===== src/rtl/signal_generator_pkg.sv =====
// Shared definitions for the CCD phase signal generator: FSM encoding,
// register offsets within the Wishbone window and the PARALLEL slot count.
package signal_generator_pkg;

  typedef enum logic [2:0] {
    ST_IDLE,
    ST_PARALLEL,
    ST_PIX_A,
    ST_PIX_B,
    ST_PIX_C,
    ST_PIX_D
  } sg_state_t;

  localparam logic [4:0] OFF_ENABLE    = 5'h00;
  localparam logic [4:0] OFF_FREQUENCY = 5'h04;
  localparam logic [4:0] OFF_PHI_P     = 5'h08;
  localparam logic [4:0] OFF_PHI_L1    = 5'h0C;
  localparam logic [4:0] OFF_PHI_L2    = 5'h10;
  localparam logic [4:0] OFF_PHI_R     = 5'h14;
  localparam logic [4:0] OFF_CLOCK     = 5'h18;
  localparam logic [4:0] OFF_RETURN    = 5'h1C;

  localparam int PARALLEL_SLOTS = 4;

endpackage


===== src/rtl/signal_generator_tick_gen.sv =====
// Pixel-clock conditioning: 2-FF synchronizer, rising-edge tick and a slot
// divider that closes a slot every (fsel+1) ticks, fsel latched per slot.
module sg_tick_gen (
  input  logic       i_sys_clk,
  input  logic       i_sys_rst,
  input  logic       i_src,
  input  logic [3:0] i_fsel,
  input  logic       i_clr,
  output logic       o_tick,
  output logic       o_slot_end
);

  logic       r_sync1;
  logic       r_sync2;
  logic       r_sync3;
  logic [3:0] r_cnt;
  logic [3:0] r_len;

  always_ff @(posedge i_sys_clk or posedge i_sys_rst) begin
    if (i_sys_rst) begin
      r_sync1 <= 1'b0;
      r_sync2 <= 1'b0;
      r_sync3 <= 1'b0;
    end else begin
      r_sync1 <= i_src;
      r_sync2 <= r_sync1;
      r_sync3 <= r_sync2;
    end
  end

  assign o_tick     = r_sync2 & ~r_sync3;
  assign o_slot_end = o_tick & ~i_clr & (r_cnt == r_len);

  // While cleared the divider keeps reloading fsel, so the first slot after
  // leaving IDLE already uses the current divider setting.
  always_ff @(posedge i_sys_clk or posedge i_sys_rst) begin
    if (i_sys_rst) begin
      r_cnt <= 4'd0;
      r_len <= 4'd0;
    end else if (i_clr) begin
      r_cnt <= 4'd0;
      r_len <= i_fsel;
    end else if (o_tick) begin
      if (r_cnt == r_len) begin
        r_cnt <= 4'd0;
        r_len <= i_fsel;
      end else begin
        r_cnt <= r_cnt + 4'd1;
      end
    end
  end

endmodule


===== src/rtl/signal_generator.sv =====
// CCD phase generator with a Wishbone register window; register-controlled
// (i_test=1) or pin-controlled timing, registered phase outputs.
module signal_generator
  import signal_generator_pkg::*;
#(
  parameter logic [31:0] PASO_DEF          = 32'h5FA4,
  parameter logic [31:0] ENABLE_ADDRESS    = 32'h3000_0000,
  parameter logic [31:0] FREQUENCY_ADDRESS = 32'h3000_0004,
  parameter logic [31:0] PHI_P_ADDRESS     = 32'h3000_0008,
  parameter logic [31:0] PHI_L1_ADDRESS    = 32'h3000_000C,
  parameter logic [31:0] PHI_L2_ADDRESS    = 32'h3000_0010,
  parameter logic [31:0] PHI_R_ADDRESS     = 32'h3000_0014,
  parameter logic [31:0] CLOCK_ADDRESS     = 32'h3000_0018,
  parameter logic [31:0] RETURN_ADDRESS    = 32'h3000_001C
) (
  input  logic        i_wb_clk,
  input  logic        i_wb_rst,
  input  logic        i_wb_cyc,
  input  logic        i_wb_stb,
  input  logic        i_wb_we,
  input  logic [31:0] i_wb_addr,
  input  logic [31:0] i_wb_data,
  output logic        o_wb_ack,
  output logic [31:0] o_wb_data,
  input  logic        i_test,
  output logic [4:0]  o_test,
  input  logic        i_enable,
  input  logic [3:0]  i_f_select,
  input  logic        i_clk,
  output logic        o_phi_p,
  output logic        o_phi_l1,
  output logic        o_phi_l2,
  output logic        o_phi_r
);

  logic        r_ack;
  logic [31:0] r_rdata;
  logic        r_en_reg;
  logic [3:0]  r_freq;
  logic        r_clk_reg;
  logic [4:0]  r_return;
  sg_state_t   r_state;
  logic [1:0]  r_pslot;
  logic [31:0] r_pix;
  logic        r_phi_p, r_phi_l1, r_phi_l2, r_phi_r;

  logic        w_req, w_hit, w_enable, w_src, w_clr, w_tick, w_slot_end;
  logic [4:0]  w_off;
  logic [3:0]  w_fsel;
  logic [31:0] w_rdata;
  sg_state_t   w_state_nxt;
  logic [1:0]  w_pslot_nxt;
  logic [31:0] w_pix_nxt;
  logic        w_phi_p, w_phi_l1, w_phi_l2, w_phi_r;
  logic        w_unused_data;

  assign w_unused_data = &{1'b0, i_wb_data[31:5]};

  assign w_enable = i_test ? r_en_reg  : i_enable;
  assign w_fsel   = i_test ? r_freq    : i_f_select;
  assign w_src    = i_test ? r_clk_reg : i_clk;
  assign w_clr    = ~w_enable | (r_state == ST_IDLE);

  sg_tick_gen u_tick_gen (
    .i_sys_clk  (i_wb_clk),
    .i_sys_rst  (i_wb_rst),
    .i_src      (w_src),
    .i_fsel     (w_fsel),
    .i_clr      (w_clr),
    .o_tick     (w_tick),
    .o_slot_end (w_slot_end)
  );

  assign w_req = i_wb_cyc & i_wb_stb & ~r_ack;

  always_comb begin
    w_hit = 1'b1;
    w_off = OFF_ENABLE;
    if      (i_wb_addr == ENABLE_ADDRESS)    w_off = OFF_ENABLE;
    else if (i_wb_addr == FREQUENCY_ADDRESS) w_off = OFF_FREQUENCY;
    else if (i_wb_addr == PHI_P_ADDRESS)     w_off = OFF_PHI_P;
    else if (i_wb_addr == PHI_L1_ADDRESS)    w_off = OFF_PHI_L1;
    else if (i_wb_addr == PHI_L2_ADDRESS)    w_off = OFF_PHI_L2;
    else if (i_wb_addr == PHI_R_ADDRESS)     w_off = OFF_PHI_R;
    else if (i_wb_addr == CLOCK_ADDRESS)     w_off = OFF_CLOCK;
    else if (i_wb_addr == RETURN_ADDRESS)    w_off = OFF_RETURN;
    else                                     w_hit = 1'b0;
  end

  always_comb begin
    w_rdata = 32'd0;
    if (w_hit) begin
      case (w_off)
        OFF_ENABLE:    w_rdata[0]   = r_en_reg;
        OFF_FREQUENCY: w_rdata[3:0] = r_freq;
        OFF_PHI_P:     w_rdata[0]   = r_phi_p;
        OFF_PHI_L1:    w_rdata[0]   = r_phi_l1;
        OFF_PHI_L2:    w_rdata[0]   = r_phi_l2;
        OFF_PHI_R:     w_rdata[0]   = r_phi_r;
        OFF_CLOCK:     w_rdata[0]   = r_clk_reg;
        OFF_RETURN:    w_rdata[4:0] = r_return;
        default:       w_rdata      = 32'd0;
      endcase
    end
  end

  always_ff @(posedge i_wb_clk or posedge i_wb_rst) begin
    if (i_wb_rst) begin
      r_ack     <= 1'b0;
      r_rdata   <= 32'd0;
      r_en_reg  <= 1'b0;
      r_freq    <= 4'd0;
      r_clk_reg <= 1'b0;
      r_return  <= 5'd0;
    end else begin
      r_ack   <= w_req;
      r_rdata <= w_req ? w_rdata : 32'd0;
      if (w_req && i_wb_we && w_hit) begin
        case (w_off)
          OFF_ENABLE:    r_en_reg  <= i_wb_data[0];
          OFF_FREQUENCY: r_freq    <= i_wb_data[3:0];
          OFF_CLOCK:     r_clk_reg <= i_wb_data[0];
          OFF_RETURN:    r_return  <= i_wb_data[4:0];
          default:       ;
        endcase
      end
    end
  end

  // Disable has priority over any slot event, so it is checked first.
  always_comb begin
    w_state_nxt = r_state;
    w_pslot_nxt = r_pslot;
    w_pix_nxt   = r_pix;
    if (!w_enable) begin
      w_state_nxt = ST_IDLE;
      w_pslot_nxt = 2'd0;
      w_pix_nxt   = 32'd0;
    end else begin
      case (r_state)
        ST_IDLE: begin
          if (w_tick) begin
            w_state_nxt = ST_PARALLEL;
            w_pslot_nxt = 2'd0;
            w_pix_nxt   = 32'd0;
          end
        end
        ST_PARALLEL: begin
          w_pix_nxt = 32'd0;
          if (w_slot_end) begin
            if (r_pslot == 2'(PARALLEL_SLOTS - 1)) begin
              w_state_nxt = ST_PIX_A;
              w_pslot_nxt = 2'd0;
            end else begin
              w_pslot_nxt = r_pslot + 2'd1;
            end
          end
        end
        ST_PIX_A: if (w_slot_end) w_state_nxt = ST_PIX_B;
        ST_PIX_B: if (w_slot_end) w_state_nxt = ST_PIX_C;
        ST_PIX_C: if (w_slot_end) w_state_nxt = ST_PIX_D;
        ST_PIX_D: begin
          if (w_slot_end) begin
            if (r_pix < PASO_DEF - 32'd1) begin
              w_pix_nxt   = r_pix + 32'd1;
              w_state_nxt = ST_PIX_A;
            end else begin
              w_pix_nxt   = 32'd0;
              w_state_nxt = ST_PARALLEL;
            end
          end
        end
        default: w_state_nxt = ST_IDLE;
      endcase
    end

    w_phi_p  = (w_state_nxt == ST_PARALLEL);
    w_phi_l1 = (w_state_nxt == ST_PIX_A) | (w_state_nxt == ST_PIX_B);
    w_phi_l2 = (w_state_nxt == ST_PIX_C) | (w_state_nxt == ST_PIX_D);
    w_phi_r  = (w_state_nxt == ST_PIX_A);
  end

  always_ff @(posedge i_wb_clk or posedge i_wb_rst) begin
    if (i_wb_rst) begin
      r_state  <= ST_IDLE;
      r_pslot  <= 2'd0;
      r_pix    <= 32'd0;
      r_phi_p  <= 1'b0;
      r_phi_l1 <= 1'b0;
      r_phi_l2 <= 1'b0;
      r_phi_r  <= 1'b0;
    end else begin
      r_state  <= w_state_nxt;
      r_pslot  <= w_pslot_nxt;
      r_pix    <= w_pix_nxt;
      r_phi_p  <= w_phi_p;
      r_phi_l1 <= w_phi_l1;
      r_phi_l2 <= w_phi_l2;
      r_phi_r  <= w_phi_r;
    end
  end

  assign o_wb_ack  = r_ack;
  assign o_wb_data = r_rdata;
  assign o_phi_p   = r_phi_p;
  assign o_phi_l1  = r_phi_l1;
  assign o_phi_l2  = r_phi_l2;
  assign o_phi_r   = r_phi_r;
  assign o_test    = i_test ? r_return : {w_enable, r_phi_r, r_phi_l2, r_phi_l1, r_phi_p};

endmodule


===== config.mk =====
export PLATFORM = ihp-sg13g2
export DESIGN_NAME = signal_generator
export DESIGN_NICKNAME = d
export VERILOG_FILES = /design/src/rtl/signal_generator_pkg.sv /design/src/rtl/signal_generator_tick_gen.sv /design/src/rtl/signal_generator.sv
export SDC_FILE = /design/constraint.sdc
export NUM_CORES = 1
export LEC_CHECK = 0
export BUFFER_PORTS_ARGS = -buffer_cell sg13g2_buf_4
export CORE_ASPECT_RATIO = 1.1
export CORE_MARGIN = 18
export CORE_UTILIZATION = 38
export CTS_BUF_LIST = sg13g2_buf_8
export DETAILED_ROUTE_END_ITERATION = 10
export PLACE_DENSITY = 0.62
export SLEW_MARGIN = 30
export SYNTH_ARGS = -nofsm -noshare
export SYNTH_HDL_FRONTEND = slang
export SYNTH_SLANG_ARGS = --single-unit

===== constraint.sdc =====
create_clock -name i_wb_clk -period 1.6 [get_ports i_wb_clk]
set_clock_uncertainty 0.05 [all_clocks]
set_input_delay 0.08 -clock i_wb_clk [delete_from_list [all_inputs] [get_ports i_wb_clk]]
set_output_delay 0.08 -clock i_wb_clk [all_outputs]
set_load 0.02 [all_outputs]

# Word level (Yosys, flattened, before mapping)
# Cells that the tools add are included.
[word_totals]
ff_bits = 96
latch_bits = 0
mem_bits_rw = 0
rom_bits = 0
output_inout_bits = 42
n_memories = 0
[classes]
add_sub_neg = 3
multipliers = 0
div_mod_pow = 0
n_lt_le_gt_ge = 1
eq_ne = 32
n_shift = 0
mux = 51
bitwise = 12
n_reduce_logical = 13
[ops]
columns = ["cell", "n"]
rows = [
  ["$eq A32 B30 Y1 const B", 8],
  ["$mux W32", 5],
  ["$pmux W32 S3", 1],
  ["$mux W5", 10],
  ["$add A32 B1 Y32 const B", 1],
  ["$lt A32 B15 Y1 const B", 1],
  ["$mux W4", 7],
  ["$mux W3", 8],
  ["$eq A5 B5 Y1 const B", 4],
  ["$pmux W3 S6", 1],
  ["$eq A3 B2 Y1 const B", 4],
  ["$eq A3 B3 Y1 const B", 4],
  ["$mux W1", 11],
  ["$eq A5 B4 Y1 const B", 2],
  ["$mux W2", 5],
  ["$reduce_and A2 Y1", 5],
  ["$ne A3 B2 Y1 const B", 3],
  ["$pmux W1 S8", 1],
  ["$eq A3 B1 Y1 const B", 2],
  ["$pmux W3 S2", 1],
  ["$reduce_and A3 Y1", 2],
  ["$and A1 B1 Y1", 5],
  ["$eq A5 B3 Y1 const B", 1],
  ["$logic_not A5 Y1", 1],
  ["12 further kinds", 19],
]

# Longest topological paths before layout
# Gate-level depths: netlist of the first run.
[depth]
ltp_word = 13
ltp_mapped = 8
mapped_depth_nobuf = 6

# Hierarchy
# A second synthesis of the first run with hierarchy kept.
[unflattened]
hier_cells = 315
hier_area_um2 = 5190.7
[modules_own_cells]
columns = ["mod", "n_inst", "cells_per_inst", "area_each_um2"]
rows = [
  ["signal_generator", 1, 269, 4267.2],
  ["sg_tick_gen", 1, 46, 923.5],
]

# Least setup slack after synthesis of the first run
# OpenSTA, ideal clock, no wires.
[synth_timing]
kind = "register to register"
from = "reg, netlist name o_phi_l2"
to = "reg r_pix[5]"
t_arrival_ns = 1.183
setup_slack_ns = 0.247
path_stages_with_launch = 8
path_buffers = 1
synth_period_minus_slack_ns = 1.353
path_cell_list = "dfrbpq_1 -> nor2_1 -> a22oi_1 -> a221oi_1 -> buf_2 -> nand3_1 -> xor2_1 -> nor2_2"
[synth_rtl]
columns = ["item", "line", "rtl"]
rows = [
  ["to (signal assigned)", "signal_generator.sv:195", "r_pix <= w_pix_nxt;"],
  ["to (decl)", "signal_generator.sv:44", "logic [31:0] r_pix;"],
]

# Worst setup path after layout of the first run
[layout_timing]
from = "reg r_pix[7]"
to = "reg r_phi_p (netlist: o_phi_p)"
[layout_between]
elab_chain_len = 6
[layout_rtl]
columns = ["item", "line", "rtl"]
rows = [
  ["$lt A32 B15 Y1", "signal_generator.sv:164", "if (r_pix < PASO_DEF - 32'd1) begin"],
  ["$mux W2", "signal_generator.sv:164", ""],
  ["$mux W3", "signal_generator.sv:163", "if (w_slot_end) begin"],
  ["$pmux W3 S6", "signal_generator.sv:140", "case (r_state)"],
  ["$mux W3", "signal_generator.sv:135", "if (!w_enable) begin"],
  ["$eq A3 B1 Y1", "signal_generator.sv:177", "w_phi_p = (w_state_nxt == ST_PARALLEL);"],
  ["net w_phi_p", "signal_generator.sv:54", "logic w_phi_p, w_phi_l1, w_phi_l2, w_phi_r;"],
  ["to (signal assigned)", "signal_generator.sv:196", "r_phi_p <= w_phi_p;"],
  ["to (decl)", "signal_generator.sv:45", "logic r_phi_p, r_phi_l1, r_phi_l2, r_phi_r;"],
]
# The timed path passes the listed nets, and every way through them passes these cells.
# A chain may end at the register's enable or synchronous reset.

==> results.py, run 1 <==
metrics = {
    "layout": {
        "layout.nets": 497,
        "ff_latch_area_um2": 2449,
        "final_core_util_pct": 50.23,
        "mostFrequentLayoutCells": "63 x buf_4, 50 x dfrbpq_1, 29 x buf_1",
        "final_common_cell": "buf_4",
        "drive_above_1_share_pct": 20.00,
        "top_register": "r_pix",
        "largest_register_ffs": 15,
        "nFillCells": 765,
        "multiInputGateArea_um2": 2302,
        "insertedDiodeCount": 0,
        "area_growth_pct": 26.54,
    },
    "logic_synthesis": {
        "netlist_area_um2": 5113,
        "ys_seq_area_share_pct": 47.91,
        "synth_largest_area_cell": "dfrbpq_1",
        "synth.avg_cell_area_um2": 15.93,
        "netlist_instances": 321,
        "synth_flop_cell": "dfrbpq_1",
        "ys_ff_latch": 50,
        "ys_top_cells_by_area": "dfrbpq_1 48%, mux2_1 5.3%, buf_1 4.5%, o21ai_1 4.1%, nor2_1 3.5%",
        "yosysUniqueCellTypes": 32,
        "netlist.area_leader.share_pct": 47.91,
        "yosys_warnings": 1,
    },
    "clock_tree": {
        "htreeDepth": 3,
        "cts_buffer_depth": 2,
        "cts_buffers": 9,
        "clkTransAtPathRegs_ns": 0.03,
        "cts_tree": "done",
        "root_buffer": "buf_8",
        "cts_sinks": 50,
        "clkLatencyLatePin_ns": 0.17,
    },
    "setup_path": {
        "endpoint": "o_phi_p",
        "worstReg2RegStart": "r_pix[7]",
        "cp_slowest_cell": "a221oi_1",
        "cp_cell_sequence": "nand2_1, or4_1, a221oi_1, nor2b_1, or4_1, and4_1",
        "r2r_cells": 6,
        "cpMostUsedCell": "or4_1",
        "startpoint_type": "register",
        "crit_arrival_ns": 1.47,
        "end_kind": "register",
        "slowest_delay_ns": 0.31,
        "crit_family": "simple AND/OR/NAND/NOR gates",
        "regToRegEndpoint": "o_phi_p",
        "crit_buf_inv": 0,
        "regToRegSetupSlack_ns": 0.14,
        "crit_start": "r_pix[7]",
        "crit_type": "reg2reg",
        "cp.required_ns": 1.60,
        "cp_max_fo": 4,
        "path_depth": 6,
    },
    "placed_design": {
        "post-place-ws_ns": 0.1025,
        "dp_hpwl_um": 8627,
        "port_buffers": 63,
        "gp_congestion": 0.5988,
    },
    "detailed_routing": {
        "viasPerCell": 5.708,
        "drt_iter0_drc": 138,
        "dr.pass1.iters": 4,
        "route.detailed.drc": 0,
        "vias": 2426,
        "wl_metal3_um": 4895,
        "ant_nets": 0,
        "wl_metal2_um": 5478,
        "topRoutingLayerUsed": "Metal4",
        "wl_um": 10510,
        "routedWlPerCell_um": 24.72,
        "wl_metal4_um": 131,
    },
    "floorplan": {
        "die_w_um": 146.6,
        "num_rows": 31,
        "die-height_um": 157.7,
        "start_util_pct": 39.70,
        "dieArea_um2": 23110,
        "tap_cells": 0,
        "io_pins": 118,
        "core_um2": 12880,
    },
    "status": {
        "outcome": "finished, final reports clean",
    },
    "sta": {
        "worst_slack_ns": 0.1361,
        "setup_tns_ns": 0,
        "max_slew_margin_pct": 84.36,
        "hold_violations": 0,
        "rsz0062_at_grt": "no",
        "max_freq_mhz": 683.1,
        "final-setup-viol-count": 0,
        "drv_slew": 0,
        "drv_fanout": 0,
        "fin_crit_sh_pct": 91.49,
        "worst-slew-pin-transition_ns": 0.3921,
        "fin_crit_ns": 1.464,
    },
    "global_routing": {
        "grt_pass1_wl_um": 16430,
        "grt_max_degree": 9,
        "grt_overflow": 0,
        "antenna_found_initial": 0,
        "grt_pass1_vias": 2595,
        "grt.total_usage_pct": 6.385,
    },
    "pwr": {
        "peakVddDrop_v": 0.005975,
        "power.leakage_nw": 434.4,
        "powerDensity_nw_per_um2": 409.9,
    },
    "run": {
        "cap_viol_max_count": 0,
    },
    "worst_hold_path": {
        "hold_path_class": "in2reg",
    },
}
==> worst min-delay path, delay by kind of cell <==
family,cells,cell delay [ns]
buf+inv,1,0.06
simple gates,2,0.07
==> repair_timing <==
item | in CTS | in global routing
hold endpoints to repair | 0 | 1
endpoints found under the setup margin | 0 | 6
resized for setup | 0 | 1
setup buffers | 0 | 1
hold buffers | 0 | 1
==> cell usage after synthesis, types with 2 or more instances <==
cell       n
a21oi_1   16
nor3_1    12
o21ai_1   23
mux2_1    15
xor2_1    10
nand4_1   11
xnor2_1    5
and2_1     8
buf_8      2
and3_1     2
nand3_1   15
a22oi_1   10
and4_1     4
a221oi_1   5
nor2_2     4
inv_1     14
nand2_1   24
buf_1     32
nor2_1    25
nor2b_1   12
nor4_1     9
nand2b_1   3
dfrbpq_1  50
or4_1      2
==> logic make-up (layout without fill, tap and decap cells) <==
| logic type | Yosys count | count (layout) | synth area share [%] |
|---|---|---|---|
| and+or+nand+nor | 135 | 135 | 24.13 |
| AOI/OAI and AO/OA | 55 | 55 | 10.71 |
| DFF | 50 | 50 | 47.91 |
| buffers and inverters | 49 | 127 | 7.133 |
| muxes | 16 | 16 | 5.714 |
| xor gates and xnor gates | 15 | 15 | 4.259 |
| other | 1 | 27 | 0.1420 |
==> layer usage <==
metal / vias up / GRT usage [%]
Metal1: 1327 / -
Metal2: 1062 / 15.94
Metal3: 37 / 10.24
Metal4: 0 / 0.1444
Metal5: - / 0
==> per-stage QoR <==
step	hold slack (ns)	instances	area, um2	power [W]
3_3_place_gp	0.1352	408	6191	0.001918
6_report	0.02053	425	6470	0.002652
5_1_grt	0.001327	425	6470	0.002739
2_1_floorplan	0.1212	347	5302	0.001836
3_5_place_dp	0.1391	408	6191	0.001921
4_1_cts	0.005226	423	6436	0.002662
==> final cells by class <==
class / count / share of cell area [%]
inverters: 14 / 1.178
clock buffers: 9 / 3.281
flip-flops and latches: 50 / 37.86
repair buffers: 98 / 18.56
tie cells: 27 / 3.029
clock inverters: 6 / 0.5048
multi-input cells: 221 / 35.59
==> worst min path at each step <==
stage / from / to / slack (ns) / cells past startpoint
final: i_wb_stb / o_wb_ack / 0.02 / 3
after global routing: i_wb_stb / o_wb_ack / 0.001 / 3
after CTS: i_wb_cyc / o_wb_ack / 0.005 / 3
after detailed placement: u_tick_gen.r_sync1 / u_tick_gen.r_sync2 / 0.14 / 0
after global placement: u_tick_gen.r_sync1 / u_tick_gen.r_sync2 / 0.14 / 0
after floorplan: i_wb_cyc / o_wb_ack / 0.12 / 2
==> report_power, final <==
part / switching (W) / total (W) / internal (W)
logic: 0.000107 / 0.000202 / 0.0000950
registers: 0.00000519 / 0.00171 / 0.00170
clock network: 0.000316 / 0.000742 / 0.000425
(Power assumes the default switching activity.)
==> inputs of run 2 (changes only) <==
--- a/config.mk
+++ b/config.mk
@@ -6,7 +6,6 @@
 export NUM_CORES = 1
 export LEC_CHECK = 0
 export BUFFER_PORTS_ARGS = -buffer_cell sg13g2_buf_4
-export CORE_ASPECT_RATIO = 1.1
 export CORE_MARGIN = 18
 export CORE_UTILIZATION = 38
 export CTS_BUF_LIST = sg13g2_buf_8
==> results.py, run 2 (synthesis gave the netlist of run 1 again) <==
metrics = {
    "global_routing": {
        "busiest_layer": "Metal2",
        "grt_pass1_wl_um": 16420,
        "grt.total_usage_pct": 6.213,
        "grt.metal3_usage_pct": 9.320,
        "grt_overflow": 0,
        "use_metal4_pct": 0,
        "grt_max_degree": 9,
        "antenna_found_initial": 0,
        "grt_pass1_vias": 2556,
        "grtUsagemetal2_pct": 16.41,
    },
    "detailed_routing": {
        "dr.pass1.iters": 4,
        "wl_um": 10330,
        "vias": 2449,
        "wl_metal3_um": 4293,
        "drt_iter0_drc": 149,
        "routedWlPerCell_um": 24.31,
        "wl_metal4_um": 208,
        "ant_nets": 0,
        "route.detailed.drc": 0,
        "wl_metal2_um": 5828,
        "viasPerCell": 5.762,
    },
    "layout": {
        "final_cell_area_um2": 6432,
        "mostFrequentLayoutCells": "63 x buf_4, 50 x dfrbpq_1, 32 x buf_1",
        "final_common_cell": "buf_4",
        "instances_no_fill": 425,
        "area_growth_pct": 25.80,
        "top_register": "r_pix",
        "layout.nets": 497,
        "largest_register_ffs": 15,
        "insertedDiodeCount": 0,
        "drive_above_1_share_pct": 19.29,
        "nFillCells": 763,
    },
    "floorplan": {
        "io_pins": 118,
        "die_w_um": 152.0,
        "dieArea_um2": 23100,
        "tap_cells": 0,
        "core_um2": 13120,
        "start_util_pct": 38.98,
        "num_rows": 30,
        "die-height_um": 152.0,
    },
    "clock_tree": {
        "cts_buffers": 9,
        "hold_buffers": 0,
        "post-cts-setup-buffer-count": 0,
        "root_buffer": "buf_8",
        "cts_sinks": 50,
        "cts_tree": "done",
        "cts_resized": 0,
        "cts_buffer_depth": 2,
        "clkTransAtPathRegs_ns": 0.03,
        "clkLatencyLatePin_ns": 0.18,
        "htreeDepth": 3,
    },
    "setup_path": {
        "crit_start": "r_pix[7]",
        "crit_buf_inv": 0,
        "end_kind": "register",
        "worstReg2RegStart": "r_pix[7]",
        "regToRegSetupSlack_ns": 0.14,
        "path_depth": 6,
        "crit_family": "simple AND/OR/NAND/NOR gates",
        "r2r_cells": 6,
        "crit_type": "reg2reg",
        "crit_arrival_ns": 1.47,
        "cpMostUsedCell": "or4_1",
        "slowest_delay_ns": 0.31,
        "cp_max_fo": 5,
        "cp.required_ns": 1.60,
        "cp_cell_sequence": "nand2_1, or4_1, a221oi_1, nor2b_1, or4_1, and4_1",
        "cp_slowest_cell": "a221oi_1",
        "startpoint_type": "register",
    },
    "pwr": {
        "powerDensity_nw_per_um2": 411.4,
        "power.leakage_nw": 452.8,
        "peakVddDrop_v": 0.005262,
    },
    "status": {
        "outcome": "finished, final reports clean",
    },
    "sta": {
        "max_freq_mhz": 683.9,
        "fin_crit_sh_pct": 91.39,
        "worst-slew-pin-transition_ns": 0.3257,
        "final-setup-viol-count": 0,
        "fin_crit_ns": 1.462,
        "drv_fanout": 0,
        "drv_slew": 0,
        "rsz0062_at_grt": "no",
        "setup_tns_ns": 0,
        "max_slew_margin_pct": 87.01,
        "hold_ws_ns": 0.007554,
        "hold_violations": 0,
    },
    "run": {
        "cap_viol_max_count": 0,
    },
    "worst_hold_path": {
        "holdPathStages": 3,
        "worstHoldStart": "i_wb_cyc",
        "hold_path_class": "in2reg",
    },
    "placed_design": {
        "dp_hpwl_um": 8425,
        "gp_congestion": 0.5511,
        "dp.cells": 406,
        "placed_cell_area_um2": 6158,
        "port_buffers": 63,
    },
}
run 2: per-layer routing:
| metal | vias up | share of wire, % |
|---|---|---|
| Metal5 | - | 0 |
| Metal4 | 0 | 2.0 |
| Metal3 | 45 | 42 |
| Metal2 | 1078 | 56 |
| Metal1 | 1326 | - |
run 2: final timing paths:
kind | to
hold reg to reg | u_tick_gen.r_sync2
max in group asynchronous | r_state[0]
setup reg to reg | o_phi_p
hold / removal | o_wb_ack
setup / recovery | o_phi_p
min in group asynchronous | o_wb_ack
run 2: cell type report:
| cell class | count | area [um2] | share of cell area, % |
|---|---|---|---|
| flip-flops and latches | 50 | 2449 | 38.08 |
| multi-input cells | 221 | 2292 | 35.63 |
| repair buffers | 98 | 1174 | 18.25 |
| clock buffers | 9 | 212.3 | 3.300 |
| tie cells | 27 | 196.0 | 3.047 |
| inverters | 14 | 76.20 | 1.185 |
| clock inverters | 6 | 32.66 | 0.5078 |
run 2: worst register-to-register path, stage delays in order, from the launching register on:
cell and delay [ns]:
dfrbpq_1 0.20, nand2_1 0.10, or4_1 0.21, a221oi_1 0.31
nor2b_1 0.17, or4_1 0.13, and4_1 0.16
run 2: where the power goes:
group	switching [W]	internal (W)	total, W
combinational	0.000105	0.0000924	0.000197
clock	0.000314	0.000425	0.000739
sequential	0.00000581	0.00170	0.00171
run 2: stage by stage:
step                      total power (W)  util [%]  setup slack (ns)
after detailed placement         0.001918     46.94            0.1470
after global routing             0.002731     49.03          0.008880
after CTS                        0.002657     48.81            0.1313
after global placement           0.001916     46.94            0.1494
after floorplan                  0.001836         -            0.2469
final                            0.002646     49.03            0.1378
==> inputs of run 3 (changes only) <==
--- a/config.mk
+++ b/config.mk
@@ -5,12 +5,12 @@
 export SDC_FILE = /design/constraint.sdc
 export NUM_CORES = 1
 export LEC_CHECK = 0
+export ABC_AREA = 1
 export BUFFER_PORTS_ARGS = -buffer_cell sg13g2_buf_4
-export CORE_MARGIN = 18
 export CORE_UTILIZATION = 38
 export CTS_BUF_LIST = sg13g2_buf_8
 export DETAILED_ROUTE_END_ITERATION = 10
-export PLACE_DENSITY = 0.62
+export PLACE_DENSITY = 0.61
 export SLEW_MARGIN = 30
 export SYNTH_ARGS = -nofsm -noshare
 export SYNTH_HDL_FRONTEND = slang
==> results.py, run 3 <==
metrics = {
    "pwr": {
        "peakVddDrop_v": 0.004166,
        "power.leakage_nw": 486.6,
        "powerDensity_nw_per_um2": 418.1,
    },
    "placed_design": {
        "dp.cells": 487,
        "port_buffers": 63,
        "gp_congestion": 0.5521,
        "placed_cell_area_um2": 6428,
        "dp_hpwl_um": 8917,
    },
    "logic_synthesis": {
        "synth.avg_cell_area_um2": 13.21,
        "synth_flop_cell": "dfrbpq_1",
        "ys_ff_latch": 50,
        "synth_xor_xnor_area_share_pct": 1.600,
        "ys_top_cells_by_area": "dfrbpq_1 45%, nand2_1 12%, nor2_1 6.7%, nand3_1 6.2%, buf_1 4.0%",
        "yosys_warnings": 1,
        "netlist_area_um2": 5443,
        "yosysUniqueCellTypes": 32,
        "yosys-mux-area-fraction_pct": 1.000,
        "synth_comb_area_leader": "simple AND/OR/NAND/NOR gates",
        "netlist.area_leader.share_pct": 45.00,
        "synth_compound_area_share_pct": 8.433,
        "synth_largest_area_cell": "dfrbpq_1",
        "ys_seq_area_share_pct": 45.00,
        "netlist_instances": 412,
        "yosys.area_share.simple_pct": 34.57,
        "synth_most_common_cell": "nand2_1",
        "synth.cells.most_frequent": "87 x nand2_1, 50 x dfrbpq_1, 50 x nor2_1",
    },
    "global_routing": {
        "grtUsagemetal2_pct": 15.17,
        "grt_pass1_wl_um": 17810,
        "grt_overflow": 0,
        "grt.metal3_usage_pct": 10.92,
        "grt_pass1_vias": 2942,
        "antenna_found_initial": 0,
        "busiest_layer": "Metal2",
        "use_metal4_pct": 0,
        "grt.total_usage_pct": 6.409,
        "grt_max_degree": 9,
    },
    "layout": {
        "instances_no_fill": 505,
        "largest_register_ffs": 15,
        "final_cell_area_um2": 6699,
        "top_register": "r_pix",
        "area_growth_pct": 23.07,
        "insertedDiodeCount": 0,
        "final_common_cell": "nand2_1",
        "mostFrequentLayoutCells": "87 x nand2_1, 63 x buf_4, 50 x nor2_1, 50 x dfrbpq_1, 46 x inv_1",
        "drive_above_1_share_pct": 18.02,
        "layout.nets": 577,
    },
    "sta": {
        "setup_tns_ns": 0,
        "drv_slew": 0,
        "fin_crit_sh_pct": 88.97,
        "max_slew_margin_pct": 87.71,
        "hold_ws_ns": 0.02197,
        "max_freq_mhz": 702.5,
        "fin_crit_ns": 1.424,
        "final-setup-viol-count": 0,
        "hold_violations": 0,
        "drv_fanout": 0,
        "rsz0062_at_grt": "no",
        "worst-slew-pin-transition_ns": 0.3081,
    },
    "setup_path": {
        "regToRegSetupSlack_ns": 0.18,
        "cp.required_ns": 1.61,
        "end_kind": "register",
        "worstReg2RegStart": "r_pix[1]",
        "crit_type": "reg2reg",
        "crit_start": "r_pix[1]",
        "crit_arrival_ns": 1.43,
        "startpoint_type": "register",
        "cp_max_fo": 5,
    },
    "detailed_routing": {
        "dr.pass1.iters": 4,
        "drt_iter0_drc": 95,
        "vias": 2703,
        "route.detailed.drc": 0,
        "viasPerCell": 5.352,
        "wl_um": 10780,
        "routedWlPerCell_um": 21.34,
        "ant_nets": 0,
    },
    "run": {
        "cap_viol_max_count": 0,
    },
    "floorplan": {
        "num_rows": 31,
        "io_pins": 118,
        "die_w_um": 154.7,
        "tap_cells": 0,
        "start_util_pct": 39.02,
        "dieArea_um2": 23930,
        "core_um2": 13950,
        "die-height_um": 154.7,
    },
    "worst_hold_path": {
        "hold_path_class": "in2reg",
        "worstHoldStart": "i_wb_data[4]",
    },
    "clock_tree": {
        "cts_sinks": 50,
        "clkLatencyLatePin_ns": 0.17,
        "cts_buffer_depth": 2,
        "cts_buffers": 9,
        "clkTransAtPathRegs_ns": 0.03,
        "htreeDepth": 3,
        "root_buffer": "buf_8",
        "cts_tree": "done",
    },
    "status": {
        "outcome": "finished, final reports clean",
    },
}
## run 3: cell count changes after synthesis, sizes merged, moves of 7 or more
cell / before / now
nand2: 24 / 88
inv: 14 / 42
nor2: 29 / 57
nand3: 15 / 37
mux2: 16 / 3
a21oi: 16 / 25
a22oi: 10 / 1
nor4: 9 / 1
and2: 8 / 1
## run 3: per-layer routing
layer   vias up  routed length (um)
Metal1     1500                   -
Metal3       20                5242
Metal2     1183                5454
Metal4        0                  82
Metal5        -                   0
## run 3: critical path: stages, from the launching register on
cell and delay, ns:
dfrbpq_1 0.21, nand3_1 0.17, nor2_2 0.12, nand4_1 0.13, buf_2 0.11, nor2_2 0.07, inv_2 0.05, nor2_2 0.09
nand4_1 0.14, nor2_1 0.08, nor2_1 0.04, nor2_1 0.05
## run 3: final timing paths
| check | to | cells after the start |
|---|---|---|
| max | r_pix[14] | 11 |
| min | r_return[4] | 3 |
| max reg2reg | r_pix[14] | 11 |
| min reg2reg | u_tick_gen.r_sync2 | 0 |
| max in group asynchronous | r_pslot[1] | 4 |
| min in group asynchronous | u_tick_gen.r_len[3] | 2 |
## run 3: power by group
group,internal (W),switching (W)
sequential,0.00175,0.0000242
clock,0.000425,0.000320
combinational,0.000122,0.000157
total,0.00230,0.000501
## run 3: kinds of logic after synthesis
kind of cell    after synthesis
simple gates                227
buf+inv                      76
flops                        50
compound gates               49
xor+xnor                      6
mux                           3
other cells                   1
## run 3: through the flow
step                total power, W  util, %  setup WS, ns
floorplan                 0.001965        -        0.3536
global placement          0.002064    46.08        0.1621
detailed placement        0.002070    46.08        0.1249
CTS                       0.002819    47.84        0.1133
global route              0.002906    48.02      0.001627
finish                    0.002801    48.02        0.1765
## run 3: repair_timing
item                       CTS  global route
setup buffers                0             3
gates resized for setup      0             0
hold endpoints to repair     0             0
hold buffers                 0             0
setup endpoints to repair    0             4
## run 3: area by class of cell
type,instances,area [um2]
fill,848,7250
multi-input combinational,285,2482
sequential,50,2449
timing repair buffer,86,1090
inverter,42,235.9
clock buffer,9,212.3
tie,27,196.0
clock inverter,6,32.66
